[src/rtl/uno_pkg.sv]
// Shared encodings and coefficient tables for the uno sequencer.
// Latency: n/a (constants and types only).
// Backpressure: n/a.
package uno_pkg;

   // Default datapath width: Q4.8 fixed point.
   localparam int MAC_BW_DEF = 12;

   // Number of coefficients held per polynomial op.
   localparam int COEF_ORDER = 3;

   typedef enum logic [1:0] {
      OP_MAC = 2'b00,
      OP_DIV = 2'b01,
      OP_EXP = 2'b10,
      OP_LOG = 2'b11
   } op_e;

   typedef enum logic [1:0] {
      ST_IDLE = 2'd0,
      ST_RUN  = 2'd1,
      ST_DONE = 2'd2
   } state_e;

   typedef logic [MAC_BW_DEF-1:0] coef_t;

   // Tables are stored lowest degree at index 0 (rightmost element).
   // 1/x around 0.75: 1.332, 1.777, 2.371
   localparam logic [COEF_ORDER-1:0][MAC_BW_DEF-1:0] DIV_COEF = {12'h25F, 12'h1C7, 12'h155};
   // e^x Taylor: 1, 1, 0.5
   localparam logic [COEF_ORDER-1:0][MAC_BW_DEF-1:0] EXP_COEF = {12'h080, 12'h100, 12'h100};
   // ln(1+x) Taylor: 0, 1, -0.5
   localparam logic [COEF_ORDER-1:0][MAC_BW_DEF-1:0] LOG_COEF = {12'hF80, 12'h100, 12'h000};

endpackage

[src/rtl/uno_coeff_rom.sv]
// Coefficient lookup: op and polynomial degree index to Q4.8 coefficient.
// Latency: purely combinational.
// Backpressure: none; output follows inputs.
module uno_coeff_rom
   import uno_pkg::*;
#(
   parameter int MAC_BW = MAC_BW_DEF,
   parameter int IDX_W  = 8
) (
   input  logic [1:0]        op,
   input  logic [IDX_W-1:0]  idx,
   output logic [MAC_BW-1:0] coeff
);

   coef_t raw;

   // Select the table row for the op; MAC and out-of-range degrees read as 0.
   always_comb begin
      raw = '0;
      for (int i = 0; i < COEF_ORDER; i++) begin
         if (32'(idx) == i) begin
            case (op_e'(op))
               OP_DIV:  raw = DIV_COEF[i];
               OP_EXP:  raw = EXP_COEF[i];
               OP_LOG:  raw = LOG_COEF[i];
               default: raw = '0;
            endcase
         end
      end
   end

   assign coeff = MAC_BW'(raw);

endmodule

[src/rtl/uno_seq.sv]
// Sequencer that turns one uno operation request into its per-cycle control stream.
// Latency: request accepted at T, steps T+1..T+N, done at T+N+1, ready again at T+N+2.
// Backpressure: req_ready is high only in IDLE; requests in any other state are held off.
module uno_seq
   import uno_pkg::*;
#(
   parameter int MAC_BW = MAC_BW_DEF,
   parameter int ORDER  = 3,
   parameter int LEN_W  = 8
) (
   input  logic              clk,
   input  logic              rst_n,
   input  logic              req_valid,
   output logic              req_ready,
   input  logic [1:0]        req_op,
   input  logic [LEN_W-1:0]  req_len,
   output logic [1:0]        uo_op,
   output logic [MAC_BW-1:0] uo_coeff,
   output logic              uo_first_cycle,
   output logic              uo_last_cycle,
   output logic              uo_acc_en,
   output logic              busy,
   output logic              done
);

   // Counter must hold both a MAC length and the polynomial step index.
   localparam int ORD_W = $clog2(ORDER + 1);
   localparam int CNT_W = (LEN_W > ORD_W) ? LEN_W : ORD_W;

   state_e           state;
   state_e           state_nxt;
   logic [1:0]       op_q;
   logic [CNT_W-1:0] cnt;
   logic [CNT_W-1:0] n_q;
   logic [CNT_W-1:0] n_req;
   logic [CNT_W-1:0] rom_idx;
   logic [MAC_BW-1:0] rom_coeff;
   logic             accept;
   logic             in_run;
   logic             step_last;
   logic             in_poly;

   assign req_ready = (state == ST_IDLE);
   assign accept    = req_valid && req_ready;
   assign in_run    = (state == ST_RUN);
   assign step_last = (cnt == n_q);

   // Last step index for the incoming request; a zero-length MAC still runs one step.
   always_comb begin
      n_req = CNT_W'(ORDER);
      if (req_op == OP_MAC) begin
         n_req = (req_len == '0) ? '0 : CNT_W'(req_len - LEN_W'(1));
      end
   end

   // FSM state register.
   always_ff @(posedge clk or negedge rst_n) begin
      if (!rst_n) begin
         state <= ST_IDLE;
      end else begin
         state <= state_nxt;
      end
   end

   // FSM next state: IDLE -> RUN on accept, RUN -> DONE on last step, DONE lasts one cycle.
   always_comb begin
      state_nxt = state;
      case (state)
         ST_IDLE: if (accept) state_nxt = ST_RUN;
         ST_RUN:  if (step_last) state_nxt = ST_DONE;
         ST_DONE: state_nxt = ST_IDLE;
         default: state_nxt = ST_IDLE;
      endcase
   end

   // Latch the request and advance the step counter while running.
   always_ff @(posedge clk or negedge rst_n) begin
      if (!rst_n) begin
         op_q <= '0;
         cnt  <= '0;
         n_q  <= '0;
      end else if (accept) begin
         op_q <= req_op;
         cnt  <= '0;
         n_q  <= n_req;
      end else if (in_run && !step_last) begin
         cnt <= cnt + CNT_W'(1);
      end
   end

   // Horner order walks the table from the highest degree down.
   assign in_poly = (op_q != OP_MAC) && (32'(cnt) < ORDER);
   assign rom_idx = CNT_W'(ORDER - 1) - cnt;

   uno_coeff_rom #(
      .MAC_BW (MAC_BW),
      .IDX_W  (CNT_W)
   ) u_rom (
      .op    (op_q),
      .idx   (rom_idx),
      .coeff (rom_coeff)
   );

   // Output decode from registered state only; control strobes are quiet outside RUN.
   always_comb begin
      uo_op          = op_q;
      uo_coeff       = '0;
      uo_first_cycle = 1'b0;
      uo_last_cycle  = 1'b0;
      uo_acc_en      = 1'b0;
      busy           = (state != ST_IDLE);
      done           = (state == ST_DONE);
      if (in_run) begin
         uo_first_cycle = (cnt == '0);
         uo_last_cycle  = step_last;
         uo_acc_en      = (op_q == OP_MAC) && (cnt != '0);
         if (in_poly) begin
            uo_coeff = rom_coeff;
         end
      end
   end

endmodule
[config.mk]
export PLATFORM = ihp-sg13g2
export DESIGN_NAME = uno_seq
export DESIGN_NICKNAME = d
export VERILOG_FILES = /design/src/rtl/uno_pkg.sv /design/src/rtl/uno_coeff_rom.sv /design/src/rtl/uno_seq.sv
export SDC_FILE = /design/constraint.sdc
export NUM_CORES = 1
export LEC_CHECK = 0
export ABC_AREA = 1
export BUFFER_PORTS_ARGS = -buffer_cell sg13g2_buf_2
export CAP_MARGIN = 5
export CORE_UTILIZATION = 51
export CTS_CLUSTER_SIZE = 6
export DETAILED_ROUTE_END_ITERATION = 12
export GPL_ROUTABILITY_DRIVEN = 0
export PLACE_DENSITY = 0.77
export SLEW_MARGIN = 20
export SYNTH_ARGS = -nofsm -noshare
export SYNTH_HDL_FRONTEND = slang
export SYNTH_HIERARCHICAL = 1
export SYNTH_SLANG_ARGS = --single-unit
[constraint.sdc]
create_clock -name clk -period 1.85 [get_ports clk]
set_clock_uncertainty 0.15 [all_clocks]
set_input_delay 0.37 -clock clk [delete_from_list [all_inputs] [get_ports clk]]
set_output_delay 0.37 -clock clk [all_outputs]
set_load 0.02 [all_outputs]
Yosys cells after proc, flatten, opt, wreduce, memory -nomap -nowiden:

Cells that the tools add are included.

* $add $sub $neg: 3
* order comparisons: 1
* equality and inequality tests: 10
* muxes and demuxes: 18
* reduce and logical (&&, ||, !) cells: 17

Operator list (number)
* $mux W12: 5
* $pmux W12 S3: 1
* $pmux W9 S2: 2
* $mux W8: 4
* $logic_not A8 Y1: 3
* $add A8 B1 Y8 const B: 1
* $eq A8 B1 Y1 const B: 1
* $eq A8 B2 Y1 const B: 1
* $eq A8 B8 Y1: 1
* $lt A8 B2 Y1 const B: 1
* $reduce_bool A8 Y1: 1
* $sub A2 B8 Y8 const A: 1
* $sub A8 B1 Y8 const B: 1
* $eq A2 B2 Y1 const B: 3
* $logic_not A2 Y1: 3
* $reduce_bool A2 Y1: 3
* $eq A2 B1 Y1 const B: 2
* $logic_and A1 B1 Y1: 4
* $mux W2: 2
* $ne A2 B1 Y1 const B: 2
* $pmux W2 S2: 1
* $mux W1: 3
* $reduce_and A2 Y1: 1
* $reduce_or A2 Y1: 1
* $logic_not A1 Y1: 1

* bits in registers: 20
* word-level logic and storage cells: 53

Logic depth before layout (Yosys ltp):

Gate-level depths: netlist of run 1.

* depth in word-level cells: 7
* depth in mapped cells: 17
* mapped depth without buffers: 17

Modules after synthesis:

The synthesis of run 1 kept the hierarchy.

Modules (own cells, without submodules)
* uno_seq: times used 1, cells each 195, area an instance 2614.6 um^2, sequential area each 979.8 um^2
* uno_coeff_rom: times used 1, cells each 35, area an instance 286.7 um^2, sequential area each 0.0 um^2

Worst setup path after synthesis of run 1:

Ideal clock, no wire load.

* kind: register to output
* start point: register cnt[0]
* end point: output uo_coeff[11]
* arrival: 1.437 ns
* required time: 1.330 ns
* slack: -0.107 ns
* cell stages (with the launch flop): 15
* cells stage by stage: dfrbpq_1 > nand2_1 > nand2_2 > nor2_2 > nand2_2 > nor2_1 > xnor2_1 > nor2_2 > nand2_2 > nor4_2 > nand4_1 > inv_1 > buf_1 > inv_1 > nor3_1

* word-level cells in the longest chain between the ends: 6

RTL lines
* start, declared: line uno_seq.sv:33 `logic [CNT_W-1:0] cnt;`
* start signal, assigned: line uno_seq.sv:87 `cnt <= cnt + CNT_W'(1);`
* $sub A2 B8 Y8 *: line uno_seq.sv:93 `assign rom_idx = CNT_W'(ORDER - 1) - cnt;`
* via rom_idx[7]: line uno_seq.sv:36 `logic [CNT_W-1:0] rom_idx;`
* $eq A8 B1 Y1: line uno_coeff_rom.sv:21 `if (32'(idx) == i) begin`
* $mux W12: line uno_coeff_rom.sv:21
* $mux W12 *: line uno_coeff_rom.sv:21
* via rom_coeff[11]: line uno_seq.sv:37 `logic [MAC_BW-1:0] rom_coeff;`
* $mux W12 *: line uno_seq.sv:117 `if (in_poly) begin`
* $mux W12 *: line uno_seq.sv:113 `if (in_run) begin`
* end, declared: line uno_seq.sv:18 `output logic [MAC_BW-1:0] uo_coeff,`

The timed path passes the listed nets; every way through them passes the cells marked *.

Worst setup path in the final report of run 1:

* start point: register cnt[2]
* end point: output uo_coeff[0]

* word-level cells in the longest chain between the ends: 7

RTL lines (line)
* $sub A2 B8 Y8 *: uno_seq.sv:93
* via rom_idx[7]: uno_seq.sv:36
* $logic_not A8 Y1: uno_coeff_rom.sv:21
* $mux W12 (2 in a row): uno_coeff_rom.sv:21
* $mux W12 *: uno_coeff_rom.sv:21
* via rom_coeff[0]: uno_seq.sv:37
* $mux W12 *: uno_seq.sv:117
* $mux W12 *: uno_seq.sv:113

Marks and branches as above.

==> results of run 1 <==
## worst reg2reg max path, stage by stage (launching register included)
cell and delay, ps:
dfrbpq_1 230, buf_1 180, xnor2_1 130, nand2_1 70, nor2_2 80, nand2_2 90, nand2_2 80, buf_1 130
nand2_2 100, nand2_1 50, nand2_1 40
## how the worst max path moves through the flow
stage                       from           end  slack [ps]
after CTS                 cnt[2]  uo_coeff[11]        -250
after detailed placement  cnt[2]  uo_coeff[11]         -60
final                     cnt[2]   uo_coeff[0]        -260
after global placement    cnt[0]  uo_coeff[11]          20
after global routing      cnt[2]   uo_coeff[1]        -400
after floorplan           cnt[0]  uo_coeff[11]         -20
## area by class of cell
cell class                      count  area, um2  share of cell area
Clock buffer                        5       72.6              0.0215
Inverter                           35        203              0.0601
Multi-Input combinational cell    164       1640               0.486
Sequential cell                    20        982               0.290
Timing Repair Buffer               56        472               0.140
Tie cell                            1       7.26             0.00215
## metrics by stage
step                area (um2)  setup TNS, ps  utilization  setup slack, ps  power, W
CTS                       3370          -2420        0.627             -246  0.000788
detailed placement        3240           -334        0.603            -59.3  0.000596
global route              3380          -4120        0.629             -402  0.000811
floorplan                 2920          -20.2            -            -20.2  0.000579
finish                    3380          -2560        0.629             -257  0.000783
global placement          3240              0        0.603             20.6  0.000595
## timing repair
| item | 4_1_cts | 5_1_grt |
|---|---|---|
| setup endpoints to repair | 11 | 11 |
| pin swaps | 10 | 2 |
| setup buffers | 4 | 1 |
| resized for setup | 10 | 2 |
| hold buffers | 0 | 0 |
## cell families after synthesis
kind of cell,count (synthesis),share of synthesized area
AND/OR/NAND/NOR,136,0.431
buffers and inverters,45,0.103
other,1,0.00250
AO/OA/AOI/OAI,9,0.0281
multiplexers,2,0.0125
flip-flops,20,0.338
XOR/XNOR,17,0.0851
## flip-flops by register name, indices dropped and copies added (netlist names)
signal / count
cnt: 8
uo_op: 2
state: 2
n_q: 8
## report_power, final
| group | internal, W | total [W] | switching [W] |
|---|---|---|---|
| clock | 0.0000992 | 0.000193 | 0.0000934 |
| combinational | 0.0000124 | 0.0000275 | 0.0000150 |
| sequential | 0.000563 | 0.000563 | 0 |
## per-layer routing
layer	part of all wire	routed length, um	vias up	track usage
Metal5	0	0	-	0
Metal4	0.024	123	0	0
Metal3	0.44	2310	26	0.0955
Metal2	0.54	2800	618	0.165
Metal1	-	-	828	-
## placed cells by master (no fill, tap or decap), drive strengths merged
cell type / netlist / final
nand2b: 2 / 2
xnor2: 15 / 15
xor2: 2 / 2
inv: 35 / 35
dfrbpq: 20 / 20
nor3: 18 / 18
tielo: 1 / 1
nand2: 54 / 54
buf: 10 / 61
nor4: 3 / 3
o21ai: 5 / 5
nor2b: 5 / 5
nand4: 1 / 1
and2: 3 / 3
mux2: 2 / 2
a21oi: 4 / 4
nor2: 28 / 28
nand3: 22 / 22
==> results.yml, run 1 <==
run_status:
  status: "finished, violations left"
  violations: "negative setup slack"
logic_synthesis:
  synth_cell_types: 27
  synth_common_cells: "nand2_1, inv_1, nand3_1"
  netlist_top_cells_area: "dfrbpq_1, nand2_1, xnor2_1"
  ys.flop_type: "dfrbpq_1"
  ys_seq_elements: 20
  netlist_area_um2: 2900
  avgSynthCellArea_um2: 12.6
  syn_nets: 243
  yosys.area.top_type_share: 0.338
  yosys.cell_count.top_type: "nand2_1"
  syn_inst: 230
  synth_warnings: 4
  yosysTopAreaCell: "dfrbpq_1"
  yosysSeqAreaShare: 0.338
route:
  post_drt_wl_per_cell_um: 18.6
  routed_via_density: 5.24
  ant_nets: 0
  via_count: 1472
  dr.pass1.iters: 4
  drt_iter0_drc: 97
  finalWirelength_mm: 5.23
  drc: 0
placement:
  portBuffers: 31
  dpl.hpwl_mm: 4.17
  dpl.cell_count: 271
sta:
  max_freq_mhz: 475
  tightest_slew_ps: 343
  rsz0062_at_grt: "yes"
  drv_fanout: 0
  hold_ws_ps: 154
  setup_slack_ps: -257
  finalCritPeriodShare: 1.14
  period_needed_ps: 2110
  relSlewSlack: 0.863
  setup_violations: 11
  hold_viol: 0
  final_max_slew_viol_count: 0
hold_path:
  holdPathStages: 2
  min_to: "n_q[4]"
  worst_hold_path_type: "reg2reg"
  min-delay-start: "n_q[4]"
global_route:
  antenna_found_initial: 0
  grt_max_degree: 9
  grt_pass1_wl_mm: 8.56
  grt_pass1_vias: 1420
  track_usage: 0.0630
  grt_overflow: 0
worst_setup_path:
  cp_data_required_time_ps: 1330
  reg2reg_slack_ps: 380
  worst_setup_path_start_kind: "register"
  cp_max_fo: 3
  end_kind: "output pin"
  crit_family: "simple AND/OR/NAND/NOR gates"
  critPathMaxStageDelay_ps: 190
  critical_path.cell_chain: "nor2_2 -> nand2_2 -> nor2_2 -> nand2_2 -> nor2_2 -> xnor2_1 -> nor2_2 -> nand2_2 -> buf_1 -> nor2b_2 -> nand3_1 -> nand2_2 -> inv_2 -> nor3_2 -> buf_2"
  path_buf_inv: 3
  path_class: "reg2out"
  r2r_start: "cnt[6]"
  path_depth: 15
  worstPathArrival_ps: 1590
  reg2reg_to: "cnt[3]"
  crit_slowest_cell: "dfrbpq_2"
  r2r_cells: 10
floorplan:
  nWellTaps: 0
  io_pins: 33
  start_util: 0.539
  core_area_um2: 5380
  die_w_um: 110
  die_area_um2: 12200
  rows: 19
  die_h_um: 110
cells_and_area:
  fill_cells: 308
  diodes: 0
  fin_cells: 281
  syn2layout_area_growth_pct: 16.5
  drive_above_1_share: 0.288
  layout.nets: 296
pwr:
  irDropWorstVdd_v: 0.00272
  cellLeakagePower_nw: 137
  pwr_density_cell_nw_per_um2: 232
cts:
  cts-root-to-sink-buffers: 2
  cts.sinks: 20
  worstSkewPairLatency_ps: 190
  tritoncts: "done"
  cts-buffers-inserted: 5
  htree_levels: 2
  clk_pin_slew_ps: 40
  ctsRootBufferMaster: "buf_4"
run:
  maxCapViolations: 0
No activity file was read; power rests on OpenSTA's default activity.
==> run 2, diff against run 1 <==
--- a/config.mk
+++ b/config.mk
@@ -8,11 +8,11 @@
 export ABC_AREA = 1
 export BUFFER_PORTS_ARGS = -buffer_cell sg13g2_buf_2
 export CAP_MARGIN = 5
-export CORE_UTILIZATION = 51
+export CORE_UTILIZATION = 43
 export CTS_CLUSTER_SIZE = 6
 export DETAILED_ROUTE_END_ITERATION = 12
 export GPL_ROUTABILITY_DRIVEN = 0
-export PLACE_DENSITY = 0.77
+export PLACE_DENSITY = 0.67
 export SLEW_MARGIN = 20
 export SYNTH_ARGS = -nofsm -noshare
 export SYNTH_HDL_FRONTEND = slang
==> results.yml, run 2 (synthesized netlist as in run 1, its figures left out) <==
run_status:
  status: "finished, violations left"
  violations: "negative setup slack"
hold_path:
  worst_hold_path_type: "reg2reg"
cells_and_area:
  layout.nets: 310
  top_regs: "cnt: 8 flops, n_q: 8 flops"
  drive_above_1_share: 0.295
  final_cell_mix: "nand2_1, buf_1, buf_2"
  final_common_cell: "nand2_1"
  fin_cells: 295
  syn2layout_area_growth_pct: 21.4
  diodes: 0
placement:
  portBuffers: 31
  dpl.hpwl_mm: 4.00
  dpl.cell_count: 273
worst_setup_path:
  path_class: "reg2out"
  path_common_cell: "nand2_2"
  critical_path.cell_chain: "nand2_2 -> nand2_2 -> nor2_2 -> buf_1 -> buf_1 -> xnor2_1 -> nor2_2 -> nand2_2 -> nor4_2 -> nand4_1 -> inv_1 -> inv_1 -> nor3_2 -> buf_2"
  worstPathArrival_ps: 1610
  cp_max_fo: 3
  crit_slowest_cell: "dfrbpq_1"
  worst_setup_path_start_kind: "register"
  end_kind: "output pin"
  cp_data_required_time_ps: 1330
  critPathMaxStageDelay_ps: 200
sta:
  period_needed_ps: 2130
  finalCritPeriodShare: 1.15
  relSlewSlack: 0.890
  setup_violations: 11
  drv_fanout: 0
  setup_slack_ps: -283
  tns_ps: -2510
  hold_viol: 0
  final_max_slew_viol_count: 0
  rsz0062_at_grt: "yes"
  tightest_slew_ps: 275
  max_freq_mhz: 469
floorplan:
  die_h_um: 117
  die_area_um2: 13700
  rows: 21
  die_w_um: 117
  io_pins: 33
  core_area_um2: 6480
  nWellTaps: 0
  start_util: 0.448
route:
  drc: 0
  finalWirelength_mm: 5.25
  via_count: 1464
  post_drt_wl_per_cell_um: 17.8
  ant_nets: 0
  dr.pass1.iters: 4
  drt_iter0_drc: 37
  routed_via_density: 4.96
run:
  maxCapViolations: 0
pwr:
  cellLeakagePower_nw: 197
  irDropWorstVdd_v: 0.00191
  pwr_density_cell_nw_per_um2: 221
cts:
  worstSkewPairLatency_ps: 190
  tritoncts: "done"
  ctsRootBufferMaster: "buf_4"
  cts.sinks: 20
  htree_levels: 2
  cts-buffers-inserted: 5
  cts-root-to-sink-buffers: 2
  hold_buffers: 0
  clk_pin_slew_ps: 40
global_route:
  grt_pass1_wl_mm: 8.60
  antenna_found_initial: 0
  track_usage: 0.0551
  grt_pass1_vias: 1511
  grt_overflow: 0
  grt_max_degree: 9
==> run 2: through the flow <==
step           setup slack [ps]  hold WS (ps)  area, um2  total power [W]  utilization
2_1_floorplan             -20.2           130       2920         0.000579            -
3_3_place_gp               12.2           142       3260         0.000595        0.503
3_5_place_dp              -15.3           143       3260         0.000595        0.503
4_1_cts                    -208           157       3480         0.000786        0.538
5_1_grt                    -455           183       3520         0.000810        0.544
6_report                   -283           152       3520         0.000779        0.544
==> run 2: report_power, final <==
part / switching, W / internal [W]
clock network: 0.0000900 / 0.0000991
logic: 0.0000146 / 0.0000124
registers: 0 / 0.000563
total: 0.000105 / 0.000675
==> run 2: final cells by class <==
class / instances / area (um2)
clock buffer: 5 / 72.6
fill: 402 / 2960
inverter: 35 / 203
multi-input combinational: 164 / 1670
sequential: 20 / 982
tie: 1 / 7.26
timing repair buffer: 70 / 591
==> run 2: repair_timing <==
action | in CTS | in global routing
endpoints found under the setup margin | 11 | 13
gates resized for setup | 6 | 13
setup buffers | 21 | 5
pin swaps | 8 | 8
==> run 2: critical path, delay by kind of cell, from the launching register on <==
| family | cells | cell delay (ps) |
|---|---|---|
| buffers and inverters | 5 | 400 |
| DFF | 1 | 200 |
| and+or+nand+nor | 8 | 730 |
| xor gates and xnor gates | 1 | 100 |
==> run 2: layer usage <==
metal   wire length [um]  share of wire  GRT usage  up-vias
Metal3              1860           0.35     0.0707       10
Metal1                 -              -          -      860
Metal5                 0              0          0        -
Metal2              3340           0.64      0.159      594
Metal4                50         0.0095    0.00278        0
==> run 2: worst paths after layout <==
kind | startpoint | to | slack (ps) | depth (start not counted)
hold / removal | n_q[5] | n_q[5] | 150 | 2
hold reg to reg | n_q[5] | n_q[5] | 150 | 2
max in group asynchronous | rst_n | cnt[3] | 1030 | 2
setup / recovery | cnt[0] | uo_coeff[10] | -280 | 14
min in group asynchronous | rst_n | n_q[7] | 240 | 1
setup reg to reg | cnt[5] | cnt[3] | 470 | 9
==> run 3, diff against run 2 <==
--- a/config.mk
+++ b/config.mk
@@ -12,9 +12,8 @@
 export CTS_CLUSTER_SIZE = 6
 export DETAILED_ROUTE_END_ITERATION = 12
 export GPL_ROUTABILITY_DRIVEN = 0
-export PLACE_DENSITY = 0.67
+export PLACE_DENSITY = 0.68
 export SLEW_MARGIN = 20
 export SYNTH_ARGS = -nofsm -noshare
 export SYNTH_HDL_FRONTEND = slang
-export SYNTH_HIERARCHICAL = 1
 export SYNTH_SLANG_ARGS = --single-unit
==> results.yml, run 3 <==
logic_synthesis:
  netlist_area_um2: 2550
  synth_cell_types: 24
  synth_warnings: 1
  yosys.area.top_type_share: 0.385
  yosys.cell_count.top_type: "nand2_1"
  yosysTopAreaCell: "dfrbpq_1"
  yosysSeqAreaShare: 0.385
  syn_inst: 199
  avgSynthCellArea_um2: 12.8
  netlist_top_cells_area: "dfrbpq_1, nand2_1, nand3_1"
  synth_common_cells: "nand2_1, inv_1, nand3_1"
  syn_nets: 212
  ys_seq_elements: 20
  ys.flop_type: "dfrbpq_1"
route:
  via_count: 1222
  metal4_length_um: 36
  dr.pass1.iters: 4
  wl_metal3_mm: 1.84
  finalWirelength_mm: 4.30
  routed_via_density: 5.22
  ant_nets: 0
  drt_iter0_drc: 89
  post_drt_wl_per_cell_um: 18.4
  drc: 0
  wl_metal2_mm: 2.42
hold_path:
  holdPathStages: 2
  worst_hold_path_type: "reg2reg"
sta:
  max_freq_mhz: 584
  drv_fanout: 0
  hold_viol: 0
  setup_violations: 0
  relSlewSlack: 0.900
  period_needed_ps: 1710
  setup_slack_ps: 138
  tightest_slew_ps: 250
  finalCritPeriodShare: 0.925
  tns_ps: 0
  final_max_slew_viol_count: 0
  rsz0062_at_grt: "no"
global_route:
  grt_overflow: 0
  track_usage: 0.0514
  grt_pass1_wl_mm: 7.03
  antenna_found_initial: 0
  grt_max_degree: 9
  grt_pass1_vias: 1242
floorplan:
  die_w_um: 112
  die_area_um2: 12500
  io_pins: 33
  rows: 19
  die_h_um: 112
  nWellTaps: 0
  start_util: 0.464
  core_area_um2: 5480
worst_setup_path:
  critPathMaxStageDelay_ps: 210
  critical_path.cell_chain: "nor2_1 -> nand2_2 -> nor4_2 -> inv_1 -> nor2_2 -> nand3_1 -> inv_1 -> buf_2"
  cp_data_required_time_ps: 1330
  worstPathArrival_ps: 1190
  worst_setup_path_start_kind: "register"
  end_kind: "output pin"
  path_class: "reg2out"
  cp_max_fo: 5
  crit_slowest_cell: "dfrbpq_2"
  path_common_cell: "inv_1"
  r2r_cells: 9
cts:
  cts.sinks: 20
  worstSkewPairLatency_ps: 190
  tritoncts: "done"
  hold_buffers: 0
  cts-buffers-inserted: 5
  cts-root-to-sink-buffers: 2
  ctsRootBufferMaster: "buf_4"
  clk_pin_slew_ps: 40
  htree_levels: 2
cells_and_area:
  top_regs: "cnt: 8 flops, n_q: 8 flops"
  syn2layout_area_growth_pct: 13.0
  fin_cells: 234
  drive_above_1_share: 0.244
  final_common_cell: "nand2_1"
  final_cell_mix: "nand2_1, buf_2, inv_1"
  diodes: 0
  layout.nets: 249
  post-route-util: 0.525
placement:
  dpl.cell_count: 228
  place_ws_ps: 275
  portBuffers: 31
  dpl.hpwl_mm: 3.54
run_status:
  status: "completed"
run:
  maxCapViolations: 0
pwr:
  power_w: 0.000786
  cellLeakagePower_nw: 171
  pwr_density_cell_nw_per_um2: 273
  irDropWorstVdd_v: 0.00434
==> run 3: cell types whose count changed in the layout (fill, tap and decap cells not counted), moves of 4 or more <==
cell | before | now
buf_1 | 35 | 7
nor3_2 | 14 | 2
inv_2 | 7 | 1
dfrbpq_1 | 19 | 14
dfrbpq_2 | 1 | 6
nor2_2 | 10 | 5
inv_1 | 28 | 24
nand2_2 | 10 | 6
==> run 3: where the power goes <==
group | total (W) | switching [W] | internal [W]
Combinational | 0.0000275 | 0.0000156 | 0.0000119
Sequential | 0.000567 | 0 | 0.000567
Clock | 0.000191 | 0.0000918 | 0.0000992
==> run 3: cells by family (layout without fill, tap and decap cells) <==
logic type / Yosys count / after routing / share of synthesized area
AND/OR/NAND/NOR: 120 / 120 / 0.398
other: 1 / 1 / 0.00285
AO/OA/AOI/OAI: 10 / 10 / 0.0356
buffers and inverters: 33 / 68 / 0.0927
XOR/XNOR: 15 / 15 / 0.0855
flip-flops: 20 / 20 / 0.385
==> run 3: stage by stage <==
stage,instance area (um2),hold slack [ps]
4_1_cts,2840,157
3_5_place_dp,2770,144
2_1_floorplan,2550,130
5_1_grt,2880,178
6_report,2880,156
3_3_place_gp,2770,143
==> run 3: worst paths after layout <==
check	startpoint	end	slack, ps
max	cnt[6]	uo_coeff[10]	140
max reg2reg	cnt[2]	cnt[4]	540
max in group asynchronous	rst_n	state[1]	1020
min reg2reg	n_q[6]	n_q[6]	160
min	n_q[6]	n_q[6]	160
min in group asynchronous	rst_n	n_q[6]	240
==> run 3: worst max-delay path: cells and delay by family (launching register included) <==
family | cells | cell delay, ps
buf+inv | 3 | 260
flops | 1 | 210
simple gates | 5 | 530
==> run 3: final cells by class <==
| cell class | instances | area, um2 |
|---|---|---|
| Multi-Input combinational cell | 145 | 1340 |
| Clock buffer | 5 | 72.6 |
| Sequential cell | 20 | 991 |
| Timing Repair Buffer | 38 | 332 |
| Inverter | 25 | 138 |
| Tie cell | 1 | 7.26 |
| Fill cell | 337 | 2600 |
==> run 3: timing repair <==
item / in CTS / in global routing
setup buffers: 0 / 1
resized for setup: 0 / 9
hold endpoints to repair: 0 / 0
endpoints found under the setup margin: 0 / 10
==> run 3: routing by layer <==
layer   global-route usage  vias up  part of all wire
Metal5                   0        -                 0
Metal4                   0        0            0.0084
Metal3              0.0820       12              0.43
Metal2               0.129      500              0.56
Metal1                   -      710                 -
